File: src/rtl/alion_rvfi_chk_pkg.sv
// Shared types and constants for the alion RVFI retire checker.
package alion_rvfi_chk_pkg;

  localparam int unsigned NREGS   = 32;
  localparam int unsigned REG_AW  = 5;
  localparam int unsigned ERR_W   = 4;
  localparam int unsigned ORDER_W = 64;

  typedef enum logic [1:0] {
    WAIT_FIRST = 2'd0,
    RUN        = 2'd1,
    HALTED     = 2'd2,
    FAIL       = 2'd3
  } chk_state_e;

  typedef enum logic [ERR_W-1:0] {
    NONE              = 4'd0,
    X0_READ           = 4'd1,
    X0_WRITE          = 4'd2,
    RS_MISMATCH       = 4'd3,
    PC_DISCONT        = 4'd4,
    TRAP_WRITE        = 4'd5,
    ORDER             = 4'd6,
    RETIRE_AFTER_HALT = 4'd7
  } err_code_e;

  // One flag per per-retire check, listed in priority order.
  typedef struct packed {
    logic x0_read;
    logic x0_write;
    logic rs_mismatch;
    logic pc_discont;
    logic trap_write;
    logic order;
  } chk_hits_t;

  // Lowest-numbered failing check wins.
  function automatic err_code_e first_err(input chk_hits_t h);
    if (h.x0_read)     return X0_READ;
    if (h.x0_write)    return X0_WRITE;
    if (h.rs_mismatch) return RS_MISMATCH;
    if (h.pc_discont)  return PC_DISCONT;
    if (h.trap_write)  return TRAP_WRITE;
    if (h.order)       return ORDER;
    return NONE;
  endfunction

endpackage

File: src/rtl/alion_shadow_rf.sv
// Shadow register file: 32 x XLEN with per-entry valid bits, x0 never valid.
// Two combinational read ports, one write port; valid bits clear on reset.
module alion_shadow_rf
  import alion_rvfi_chk_pkg::*;
#(
  parameter int unsigned XLEN = 32
) (
  input  logic              clk,
  input  logic              rst_n,
  input  logic [REG_AW-1:0] ra_addr,
  input  logic [REG_AW-1:0] rb_addr,
  output logic [XLEN-1:0]   ra_data_c,
  output logic [XLEN-1:0]   rb_data_c,
  output logic              ra_valid_c,
  output logic              rb_valid_c,
  input  logic              we,
  input  logic [REG_AW-1:0] wr_addr,
  input  logic [XLEN-1:0]   wr_data
);

  logic [XLEN-1:0]  mem_q [NREGS];
  logic [XLEN-1:0]  mem_d [NREGS];
  logic [NREGS-1:0] valid_q;
  logic [NREGS-1:0] valid_d;

  // Write path; x0 is never written so it stays invalid.
  always_comb begin
    mem_d   = mem_q;
    valid_d = valid_q;
    if (we && (wr_addr != '0)) begin
      mem_d[wr_addr]   = wr_data;
      valid_d[wr_addr] = 1'b1;
    end
  end

  // Data storage needs no reset: it is only trusted behind a valid bit.
  always_ff @(posedge clk) begin
    mem_q <= mem_d;
  end

  // Valid bits clear asynchronously so reset discards all history.
  always_ff @(posedge clk or negedge rst_n) begin
    if (!rst_n) valid_q <= '0;
    else        valid_q <= valid_d;
  end

  assign ra_valid_c = valid_q[ra_addr];
  assign rb_valid_c = valid_q[rb_addr];
  assign ra_data_c  = (ra_addr == '0) ? '0 : mem_q[ra_addr];
  assign rb_data_c  = (rb_addr == '0) ? '0 : mem_q[rb_addr];

endmodule

File: config.mk
export PLATFORM = asap7
export DESIGN_NAME = alion_shadow_rf
export DESIGN_NICKNAME = d
export VERILOG_FILES = /design/src/rtl/alion_rvfi_chk_pkg.sv /design/src/rtl/alion_shadow_rf.sv
export SDC_FILE = /design/constraint.sdc
export NUM_CORES = 1
export LEC_CHECK = 0
export BUFFER_PORTS_ARGS = -buffer_cell BUFx2_ASAP7_75t_R
export CAP_MARGIN = 20
export CORE_UTILIZATION = 65
export CORNER = TC
export CTS_BUF_LIST = BUFx4_ASAP7_75t_R
export DETAILED_ROUTE_END_ITERATION = 8
export GPL_ROUTABILITY_DRIVEN = 0
export GPL_TIMING_DRIVEN = 0
export PLACE_DENSITY = 0.86
export SLEW_MARGIN = 40
export SYNTH_ARGS = -nofsm -noshare
export SYNTH_HDL_FRONTEND = slang
export SYNTH_SLANG_ARGS = --single-unit
File: constraint.sdc
# times in ps, capacitances in fF
create_clock -name clk -period 480 [get_ports clk]
set_input_delay 96 -clock clk [delete_from_list [all_inputs] [get_ports clk]]
set_output_delay 96 -clock clk [all_outputs]
set_load 0.5 [all_outputs]
# == Word level (Yosys, flattened, before mapping) ==
# Cells that the tools add are included.
# word_totals
reg_bits,1056
in_bits,50
out_inout_bits,66
word_cells,68
# classes
magnitude_cmp,8
n_mux,17
bitwise_logic,4
n_reduce_logical,6
# op_table
operator,count
$bwmux 1024,1
$bmux 32 s5,2
$mux 32,7
$demux 32 s5,1
$or 32x32->32,1
$ge 6x6->1 const B,3
$lt 5x6->1 const B,3
$not 5->6,3
$bmux 1 s5,2
$logic_not 5->1,2
$lt 6x1->1 const B,1
$demux 1 s5,1
$ge 5x1->1 const B,1
$reduce_bool 5->1,1
$logic_and 1x1->1,3
$mux 1,3

# == Depth between registers and ports, before layout ==
# Gate-level depths: netlist of run 1.
# depth
ltp_word,6
mapped_depth,9
ltp_nobuf,5

# == Least setup slack after synthesis of run 1 ==
# OpenSTA, ideal clock, no wires.
# synth_path
path_type,input to output
startpoint,input ra_addr[1]
endpoint,output ra_data_c[12]
arrival_time_ps,303.8
required_time_ps,384.0
path_slack_ps,80.2
stages,8
path_buffers,3
cell_sequence,BUFx3 BUFx3 BUFx2 NAND2x1 OA211x2 OA21x2 OR4x1 OA21x2
# synth_via
elab_chain_len,5
elab_cells_between_ends,6
# synth_rtl
element,line_no,text
start: declaration,alion_shadow_rf.sv:10,"input logic [REG_AW-1:0] ra_addr,"
$not 5->6 (not written as such),alion_shadow_rf.sv:49,assign ra_data_c = (ra_addr == '0) ? '0 : mem_q[ra_addr];
$bmux 32 s5,alion_shadow_rf.sv:49,
$mux 32 (not written as such) (2 in series),alion_shadow_rf.sv:49,
$mux 32 *,alion_shadow_rf.sv:49,
end: declaration,alion_shadow_rf.sv:12,"output logic [XLEN-1:0] ra_data_c,"
# Mark *: on every way between the ends. The rest lies on a longest branch, timed or not. The select of a mux whose other input is x is not followed.

# == Worst setup path after layout of run 1 ==
# layout_path
startpoint,input rb_addr[1]
endpoint,output rb_data_c[19]
# layout_via
elab_chain_len,5
elab_cells_between_ends,6
# layout_rtl
element,line_no,text
start: declaration,alion_shadow_rf.sv:11,"input logic [REG_AW-1:0] rb_addr,"
$not 5->6 (not written as such),alion_shadow_rf.sv:50,assign rb_data_c = (rb_addr == '0) ? '0 : mem_q[rb_addr];
$bmux 32 s5,alion_shadow_rf.sv:50,
$mux 32 (not written as such) (2 in series),alion_shadow_rf.sv:50,
$mux 32 *,alion_shadow_rf.sv:50,
end: declaration,alion_shadow_rf.sv:13,"output logic [XLEN-1:0] rb_data_c,"
# Marks and branches as above.

==> flow_summary.yaml, run 1 <==
logic_synthesis:
  yosys.area.top_type_share_pct: 33.84
  synth_instances: 7260
  synth_comb_area_leader: "compound AO/OA/AOI/OAI gates"
  ys_ff_latch: 1024
  post_synth_main_area_contributors: "DFFHQNx1_ASAP7_75t_R (34%), AO21x1_ASAP7_75t_R (12%), OA211x2_ASAP7_75t_R (11%)"
  synth.yosys.seq_area_share_pct: 35.26
  synth.yosys.warnings: 2
  synthesis.area_per_instance_um2: 0.1177
  synthesized_area_fraction_occupied_by_adder_cells_pct: 0
  synthXorXnorAreaFrac_pct: 0
  post-synth-top-area-cell: "DFFHQNx1_ASAP7_75t_R"
  synth_compound_gate_area_share_pct: 29.84
  synthDistinctLibCells: 33
  synth_area_um2: 854.7
  synth_simple_gate_area_share_pct: 24.72
worst_setup_path:
  critPathArrivalTime_ps: 412
  critical_path_maximum_fanout: 10
  worst-setup-path-type: "input port to output pin"
  crit_end_element: "output pin"
  required_ps: 384
  critPathLaunchType: "input port"
timing:
  post-route-worst-setup-slack_ps: -27.70
  clock.fmax_ghz: 1.970
  fin_crit_sh_pct: 105.8
  setup_repair_after_global_routing_missed_its_margin: "true"
  hold-worst-slack_ps: 6.484
  worst_slew_pin_slew_ps: 164.4
  report.final.setup_viol: 63
  max_slew_margin_pct: 48.64
  fin_setup_tns_ps: -926.8
  finalHoldViolations: 0
  finalWorstPathRequiredPeriod_ps: 507.7
  fin_worst_skew_ps: 0
  timing.final.max_slew_violations: 0
finish:
  insertedDiodeCount: 0
  layout.cells.most_common: "AO21x1_ASAP7_75t_R"
  area_delta_synth_final_pct: 8.053
  layout.cells.most_common_list: "AO21x1_ASAP7_75t_R (1180), DFFHQNx1_ASAP7_75t_R (991), NAND2x1_ASAP7_75t_R (858)"
  final_standard_cell_area_without_fillers_um2: 923.5
  final_nets: 7823
  layout.cells.non_filler: 8239
  fin_util_pct: 70.45
  drive_above_1_share_pct: 32.48
drt:
  wl_m4_um: 8584
  drt_first_pass_iters: 7
  drtIter0Drc: 3044
  routed_wire_length_per_instance_um: 4.387
  m3_wirelength_um: 14910
  antenna_left: 0
  avgViaCountPerCell: 9.948
  drc: 0
  routed_wirelength_um: 36150
  num_vias: 81960
  detail_route.wirelength.m2_um: 8213
place:
  hpwl_dp_um: 26920
  dp_cells: 7738
  detailed_place.area_um2: 873.9
  place_ws_ps: -46.74
  buffer_ports.inserted: 111
global_route:
  grt_use_total_pct: 27.80
  grt_overflow_total: 0
  number_of_global_route_vias_before_repair: 65840
  grt_pass1_wl_um: 46830
  grt_max_degree: 33
min_path:
  min-delay-path-class: "input port to async pin"
floorplanning:
  die_x_um: 38.26
  placementRows: 134
  fp.dieArea_um2: 1464
  chip_height_um: 38.26
  start_util_pct: 65.20
  design.core.area_um2: 1311
  boundaryPins: 116
cts:
  path_clk_slew_ps: 18
  clock_sinks: 1024
  worst_skew_pair.late_latency_ps: 141
  clock_buffer_count_from_cts: 174
  tritoncts: "built"
  cts-htree-levels: 4
  cts_buffer_depth: 3
  ctsRootBufferMaster: "BUFx4_ASAP7_75t_R"
status:
  outcome: "finished with violations"
  violations: "negative setup slack"
power_and_ir_drop:
  p_sw_share_pct: 33.01
  vdd.ir_drop.worst_mv: 3.192
  power_frac_clock_pct: 22.3
  totalPowerFinal_mw: 8.712
  p_int_mw: 5.835
  power.combinational.fraction_pct: 31.1
  p_switching_mw: 2.876
  p_leak_nw: 743.6
  share_seq_of_total_power_pct: 46.7
  cellPowerDensity_nw_per_um2: 9433
flow_run:
  drv_cap: 0
==> logic make-up after synthesis <==
family / count (synthesis)
buffers and inverters: 1412
DFF: 1024
and+or+nand+nor: 2405
other: 1
AOI/OAI and AO/OA: 2418
==> state kept, by name, summed over array words and instances, names as in the netlist <==
register	flops
mem_q	992
valid_q	32
==> routing by layer <==
layer | share of wire (%) | global-route usage [%]
M7 | 0.51 | 1.109
M6 | 2.1 | 1.652
M5 | 9.7 | 14.92
M4 | 24 | 19.94
M3 | 41 | 50.26
M2 | 23 | 51.81
==> Yosys cell counts, drive strengths merged <==
library cell  number
OA22               8
AO32               2
NOR2             834
AND3             337
AO221            112
NAND2            861
AOI221            37
OR4               57
TIEHI              1
AO33               2
AO22               1
OAI21              2
DFFHQN           992
DFFASRHQN         32
OA31              28
OR2                7
AND2             118
OA21             223
OA211            783
OA33              23
AO21            1187
INV              670
OR3              191
AO31               4
AOI21              3
BUF              742
AOI22              3
==> worst max-delay path, stage by stage <==
cell and delay [ps]:
BUFx2_ASAP7_75t_R 27, BUFx2_ASAP7_75t_R 46, AND2x2_ASAP7_75t_R 33, BUFx3_ASAP7_75t_R 40, AOI221x1_ASAP7_75t_R 40, AO221x1_ASAP7_75t_R 51
OA31x2_ASAP7_75t_R 43, BUFx3_ASAP7_75t_R 21
==> area by class of cell <==
| type | count | area (um^2) |
|---|---|---|
| repair buffers | 306 | 25.57 |
| inverters | 670 | 29.39 |
| clock inverters | 62 | 3.762 |
| flip-flops and latches | 1024 | 301.4 |
| clock buffers | 244 | 24.90 |
| plain buffers | 742 | 60.49 |
| tie cells | 32 | 1.400 |
| multi-input cells | 4823 | 466.8 |
| fillers | 6906 | 387.4 |
| well taps | 336 | 9.798 |
==> worst paths after layout <==
| kind | startpoint | endpoint | slack, ps | depth (start not counted) |
|---|---|---|---|---|
| max in group asynchronous | rst_n | valid_q[28] | 423 | 3 |
| setup / recovery | rb_addr[1] | rb_data_c[19] | -28 | 8 |
| setup reg to reg | mem_q[478] | mem_q[478] | 311 | 4 |
| min in group clk | wr_data[17] | mem_q[81] | 9 | 3 |
| hold / removal | rst_n | valid_q[0] | 6 | 3 |
| hold reg to reg | valid_q[0] | valid_q[0] | 57 | 1 |
==> repair_timing <==
item / 4_1_cts / 5_1_grt
endpoints found under the setup margin: 65 / 65
pin swaps: 115 / 124
setup buffers: 71 / 92
gates cloned: 0 / 0
hold buffers: 21 / 11
endpoints found under the hold margin: 51 / 11
resized for setup: 172 / 63
==> power groups by stage <==
stage	Sequential, mW	Combinational (mW)	Clock, mW
6_report	4.07	2.71	1.94
5_1_grt	4.08	2.74	1.97
4_1_cts	4.05	2.51	1.88
3_5_place_dp	4.14	2.41	0
3_3_place_gp	4.14	2.37	0
2_1_floorplan	4.05	2.03	0
Note: power is estimated with default switching activity, not from simulation.
==> inputs of run 2 (changes only) <==
Settings changed: RECOVER_POWER from default to 50.
==> flow_summary.yaml, run 2 (synthesis results as in run 1) <==
drt:
  routed_wire_length_per_instance_um: 4.387
  drtIter0Drc: 3208
  detail_route.wirelength.m2_um: 8256
  routed_wirelength_um: 36150
  drc: 0
  drt_first_pass_iters: 7
  num_vias: 81780
  top_layer: "M7"
  avgViaCountPerCell: 9.926
  m3_wirelength_um: 14890
  wl_m4_um: 8557
  antenna_left: 0
flow_run:
  drv_cap: 0
floorplanning:
  chip_height_um: 38.26
  start_util_pct: 65.20
  boundaryPins: 116
  die_x_um: 38.26
  placementRows: 134
  fp.dieArea_um2: 1464
  design.core.area_um2: 1311
finish:
  multiInputGateArea_um2: 466.7
  largest_register_ffs: 992
  top_regs: "mem_q (992), valid_q (32)"
  layout.cells.most_common: "AO21x1_ASAP7_75t_R"
  insertedDiodeCount: 0
  area_delta_synth_final_pct: 7.992
  layout.cells.non_filler: 8239
  final.fill_count: 6918
  ff_latch_area_um2: 301.4
  layout.cells.most_common_list: "AO21x1_ASAP7_75t_R (1180), DFFHQNx1_ASAP7_75t_R (991), NAND2x1_ASAP7_75t_R (858)"
  drive_above_1_share_pct: 32.47
  final_nets: 7823
  fin_util_pct: 70.41
  largest_register: "mem_q"
timing:
  report.final.setup_viol: 63
  max_slew_margin_pct: 50.39
  fin_crit_sh_pct: 105.4
  post-route-worst-setup-slack_ps: -26.03
  fin_worst_skew_ps: 0
  finalHoldViolations: 0
  hold-worst-slack_ps: 8.443
  finalWorstPathRequiredPeriod_ps: 506.0
  timing.final.max_slew_violations: 0
  clock.fmax_ghz: 1.976
  worst_slew_pin_slew_ps: 158.8
  setup_repair_after_global_routing_missed_its_margin: "true"
worst_setup_path:
  worst-setup-path-type: "input port to output pin"
  critPathArrivalTime_ps: 410
  worstReg2RegStart: "mem_q[478]"
  crit_end_element: "output pin"
  required_ps: 384
  timing.critical_path.to: "rb_data_c[14]"
  r2r_setup_slack_ps: 311
  critical_path_maximum_fanout: 10
  worstRegToRegCells: 4
  crit_path_from: "rb_addr[0]"
  rr_endpoint: "mem_q[478]"
  critPathLaunchType: "input port"
cts:
  ctsRootBufferMaster: "BUFx4_ASAP7_75t_R"
  cts_buffer_depth: 3
  worst_skew_pair.late_latency_ps: 141
  clock_sinks: 1024
  clock_buffer_count_from_cts: 174
  cts-htree-levels: 4
  tritoncts: "built"
  path_clk_slew_ps: 20
status:
  outcome: "finished with violations"
  violations: "negative setup slack"
place:
  place_ws_ps: -46.74
  hpwl_dp_um: 26920
  buffer_ports.inserted: 111
  dp_cells: 7738
global_route:
  grt_use_total_pct: 27.80
  grt_max_degree: 33
  grt_pass1_wl_um: 46830
  grt_overflow_total: 0
  number_of_global_route_vias_before_repair: 65840
power_and_ir_drop:
  p_leak_nw: 741.5
  cellPowerDensity_nw_per_um2: 9434
  vdd.ir_drop.worst_mv: 3.217
  totalPowerFinal_mw: 8.708
min_path:
  min-delay-path-class: "input port to flop"
==> run 2: per-stage QoR <==
| step | instance area (um^2) | setup TNS [ps] |
|---|---|---|
| after floorplan | 856.1 | 0 |
| final | 923.0 | -878.8 |
| after CTS | 913.5 | -166.7 |
| after detailed placement | 873.9 | -1703 |
| after global routing | 923.0 | -713.1 |
| after global placement | 873.9 | -1655 |
==> run 2: report_power, final <==
part / internal [mW] / switching (mW)
Sequential: 3.46 / 0.605
Clock: 0.930 / 1.01
Combinational: 1.44 / 1.26
Total: 5.83 / 2.87
==> run 2: routing by layer <==
layer	track usage, %	vias up
M1	-	25750
M2	51.81	40370
M3	50.26	11910
M4	19.94	3103
M5	14.92	582
M6	1.652	66
M7	1.109	-
==> run 2: area by class of cell <==
class | count | area share (%)
clock buffer | 244 | 2.698
clock inverter | 62 | 0.4075
timing repair buffer | 306 | 2.771
sequential | 1024 | 32.66
multi-input combinational | 4823 | 50.57
inverter | 670 | 3.185
tap | 336 | 1.062
buffer | 742 | 6.503
tie | 32 | 0.1516
==> run 2: worst min path at each step <==
stage,startpoint,endpoint,slack [ps],cells after the start
detailed placement,valid_q[0],valid_q[0],56,1
finish,wr_data[31],mem_q[63],8,3
global route,wr_addr[1],valid_q[9],0.07,3
floorplan,valid_q[0],valid_q[0],50,1
CTS,wr_data[27],mem_q[91],0.3,3
global placement,valid_q[0],valid_q[0],55,1
==> run 2: timing repair <==
action / in CTS / in global routing
setup buffers: 71 / 92
resized for setup: 172 / 63
pin swaps: 115 / 124
hold endpoints to repair: 51 / 11
hold buffers: 21 / 11
endpoints found under the setup margin: 65 / 65
==> run 2: critical path: stages <==
cell and delay [ps]:
BUFx6f_ASAP7_75t_R 17, BUFx6f_ASAP7_75t_R 26, BUFx6f_ASAP7_75t_R 26, BUFx2_ASAP7_75t_R 45, OA211x2_ASAP7_75t_R 46, OR3x1_ASAP7_75t_R 33, AO221x1_ASAP7_75t_R 44, OA31x2_ASAP7_75t_R 43
BUFx3_ASAP7_75t_R 21
==> inputs of run 3 (changes only) <==
Settings changed: CELL_PAD_IN_SITES_DETAIL_PLACEMENT from default to 0, CELL_PAD_IN_SITES_GLOBAL_PLACEMENT from default to 1, CORE_UTILIZATION 65 to 51, PLACE_DENSITY 0.86 to 0.85.
==> flow_summary.yaml, run 3 (synthesis results as in run 1) <==
finish:
  fin_util_pct: 55.59
  layout.cells.non_filler: 8300
  largest_register_ffs: 992
  drive_above_1_share_pct: 32.79
  layout.cells.most_common: "AO21x1_ASAP7_75t_R"
  area_delta_synth_final_pct: 8.396
  layout.cells.most_common_list: "AO21x1_ASAP7_75t_R (1178), DFFHQNx1_ASAP7_75t_R (992), NAND2x1_ASAP7_75t_R (857)"
  top_regs: "mem_q (992), valid_q (32)"
  final.fill_count: 9302
  insertedDiodeCount: 0
  final_standard_cell_area_without_fillers_um2: 926.5
  largest_register: "mem_q"
  final_nets: 7858
status:
  violations: "negative setup slack"
  outcome: "finished with violations"
cts:
  path_clk_slew_ps: 19
  ctsRootBufferMaster: "BUFx4_ASAP7_75t_R"
  cts-htree-levels: 4
  clock_buffer_count_from_cts: 183
  tritoncts: "built"
  cts_buffer_depth: 3
  worst_skew_pair.late_latency_ps: 148
  clock_sinks: 1024
worst_setup_path:
  crit_path_largest_cell_delay_ps: 50
  critPathMostFrequentCell: "BUFx3_ASAP7_75t_R"
  r2r_setup_slack_ps: 318
  worstReg2RegStart: "mem_q[339]"
  critPathArrivalTime_ps: 415
  timing.critical_path.cells: "BUFx2, BUFx3, BUFx3, BUFx2, OR3x1, AO221x1, OA31x2, BUFx3"
  critPathLaunchType: "input port"
  critical_path_maximum_fanout: 10
  required_ps: 384
  cell_at_the_slowest_stage_of_the_critical_path: "BUFx2_ASAP7_75t_R"
  worstRegToRegCells: 4
  crit_end_element: "output pin"
  worst-setup-path-type: "input port to output pin"
  rr_endpoint: "mem_q[339]"
drt:
  drtIter0Drc: 2725
  avgViaCountPerCell: 9.710
  num_vias: 80590
  drc: 0
  routed_wirelength_um: 39090
  routed_wire_length_per_instance_um: 4.710
  drt_first_pass_iters: 6
  antenna_left: 0
floorplanning:
  boundaryPins: 116
  chip_height_um: 42.94
  die_x_um: 42.94
  start_util_pct: 51.28
  fp.dieArea_um2: 1844
  design.core.area_um2: 1667
  placementRows: 151
min_path:
  hold_path_startpoint: "wr_data[24]"
  hold-path-endpoint: "mem_q[248]"
  holdPathStages: 4
  min-delay-path-class: "input port to flop"
place:
  buffer_ports.inserted: 111
  place_ws_ps: -70.69
  detailed_place.area_um2: 875.2
  dp_cells: 7780
  hpwl_dp_um: 29260
timing:
  finalHoldViolations: 0
  max_slew_margin_pct: 47.06
  worst_slew_pin_slew_ps: 169.4
  report.final.setup_viol: 66
  finalWorstPathRequiredPeriod_ps: 511.1
  setup_repair_after_global_routing_missed_its_margin: "true"
  fin_crit_sh_pct: 106.5
  fin_worst_skew_ps: 0
  post-route-worst-setup-slack_ps: -31.08
  clock.fmax_ghz: 1.957
  timing.final.max_slew_violations: 0
global_route:
  grt_overflow_total: 0
  number_of_global_route_vias_before_repair: 63730
  grt_pass1_wl_um: 49720
  grt_use_total_pct: 24.07
  grt_max_degree: 32
power_and_ir_drop:
  vdd.ir_drop.worst_mv: 3.007
  p_leak_nw: 744.8
  cellPowerDensity_nw_per_um2: 9426
flow_run:
  drv_cap: 0
## run 3: cell types whose count changed in the layout (fill, tap and decap cells not counted), sizes merged
cell and delta:
INV -11, BUF +30
## run 3: routing by layer
metal	global-route usage (%)	wire length, um	vias up
M1	-	-	25810
M2	46.27	10570	42200
M3	44.73	16880	10150
M4	15.71	7910	2137
M5	11.83	3209	272
M6	1.028	391	30
M7	0.6444	125	-
## run 3: timing repair
item / in CTS / in global routing
hold buffers: 38 / 17
setup buffers: 85 / 82
pin swaps: 180 / 99
endpoints found under the hold margin: 63 / 16
setup endpoints to repair: 66 / 66
resized for setup: 216 / 38
## run 3: cell type report
| cell class | count | area [um^2] | area share (%) |
|---|---|---|---|
| Buffer | 741 | 60.07 | 6.484 |
| Tie cell | 32 | 1.400 | 0.1511 |
| Inverter | 670 | 29.41 | 3.174 |
| Clock buffer | 248 | 25.31 | 2.732 |
| Sequential cell | 1024 | 301.4 | 32.53 |
| Tap cell | 378 | 11.02 | 1.190 |
| Clock inverter | 51 | 3.164 | 0.3415 |
| Multi-Input combinational cell | 4823 | 467.0 | 50.41 |
| Timing Repair Buffer | 333 | 27.64 | 2.984 |
## run 3: stage by stage
stage	hold slack, ps	power [mW]	setup TNS (ps)
floorplan	50.37	6.073	0
global route	0.5563	8.855	-1252
CTS	0.9643	8.506	-455.8
finish	7.333	8.732	-1119
global placement	51.73	6.546	-2378
detailed placement	52.32	6.571	-2371
## run 3: how the worst max path moves through the flow
stage	from	to	slack, ps	cells past startpoint
finish	rb_addr[1]	rb_data_c[22]	-31	8
global route	mem_q[334]	rb_data_c[14]	-33	6
CTS	mem_q[337]	rb_data_c[17]	-24	6
detailed placement	rb_addr[1]	rb_data_c[13]	-71	9
global placement	rb_addr[1]	rb_data_c[13]	-68	9
floorplan	ra_addr[1]	ra_data_c[12]	80	8
## run 3: where the power goes
group / internal, mW / leakage (nW) / total (mW) / switching, mW
clock: 0.940 / 32.5 / 1.95 / 1.01
combinational: 1.44 / 480 / 2.72 / 1.27
sequential: 3.47 / 232 / 4.07 / 0.601
total: 5.85 / 745 / 8.73 / 2.88
## run 3: worst max-delay path: cells and delay by family
kind	cells	cell delay [ps]
simple gates	1	40
compound gates	2	86
buf+inv	5	180
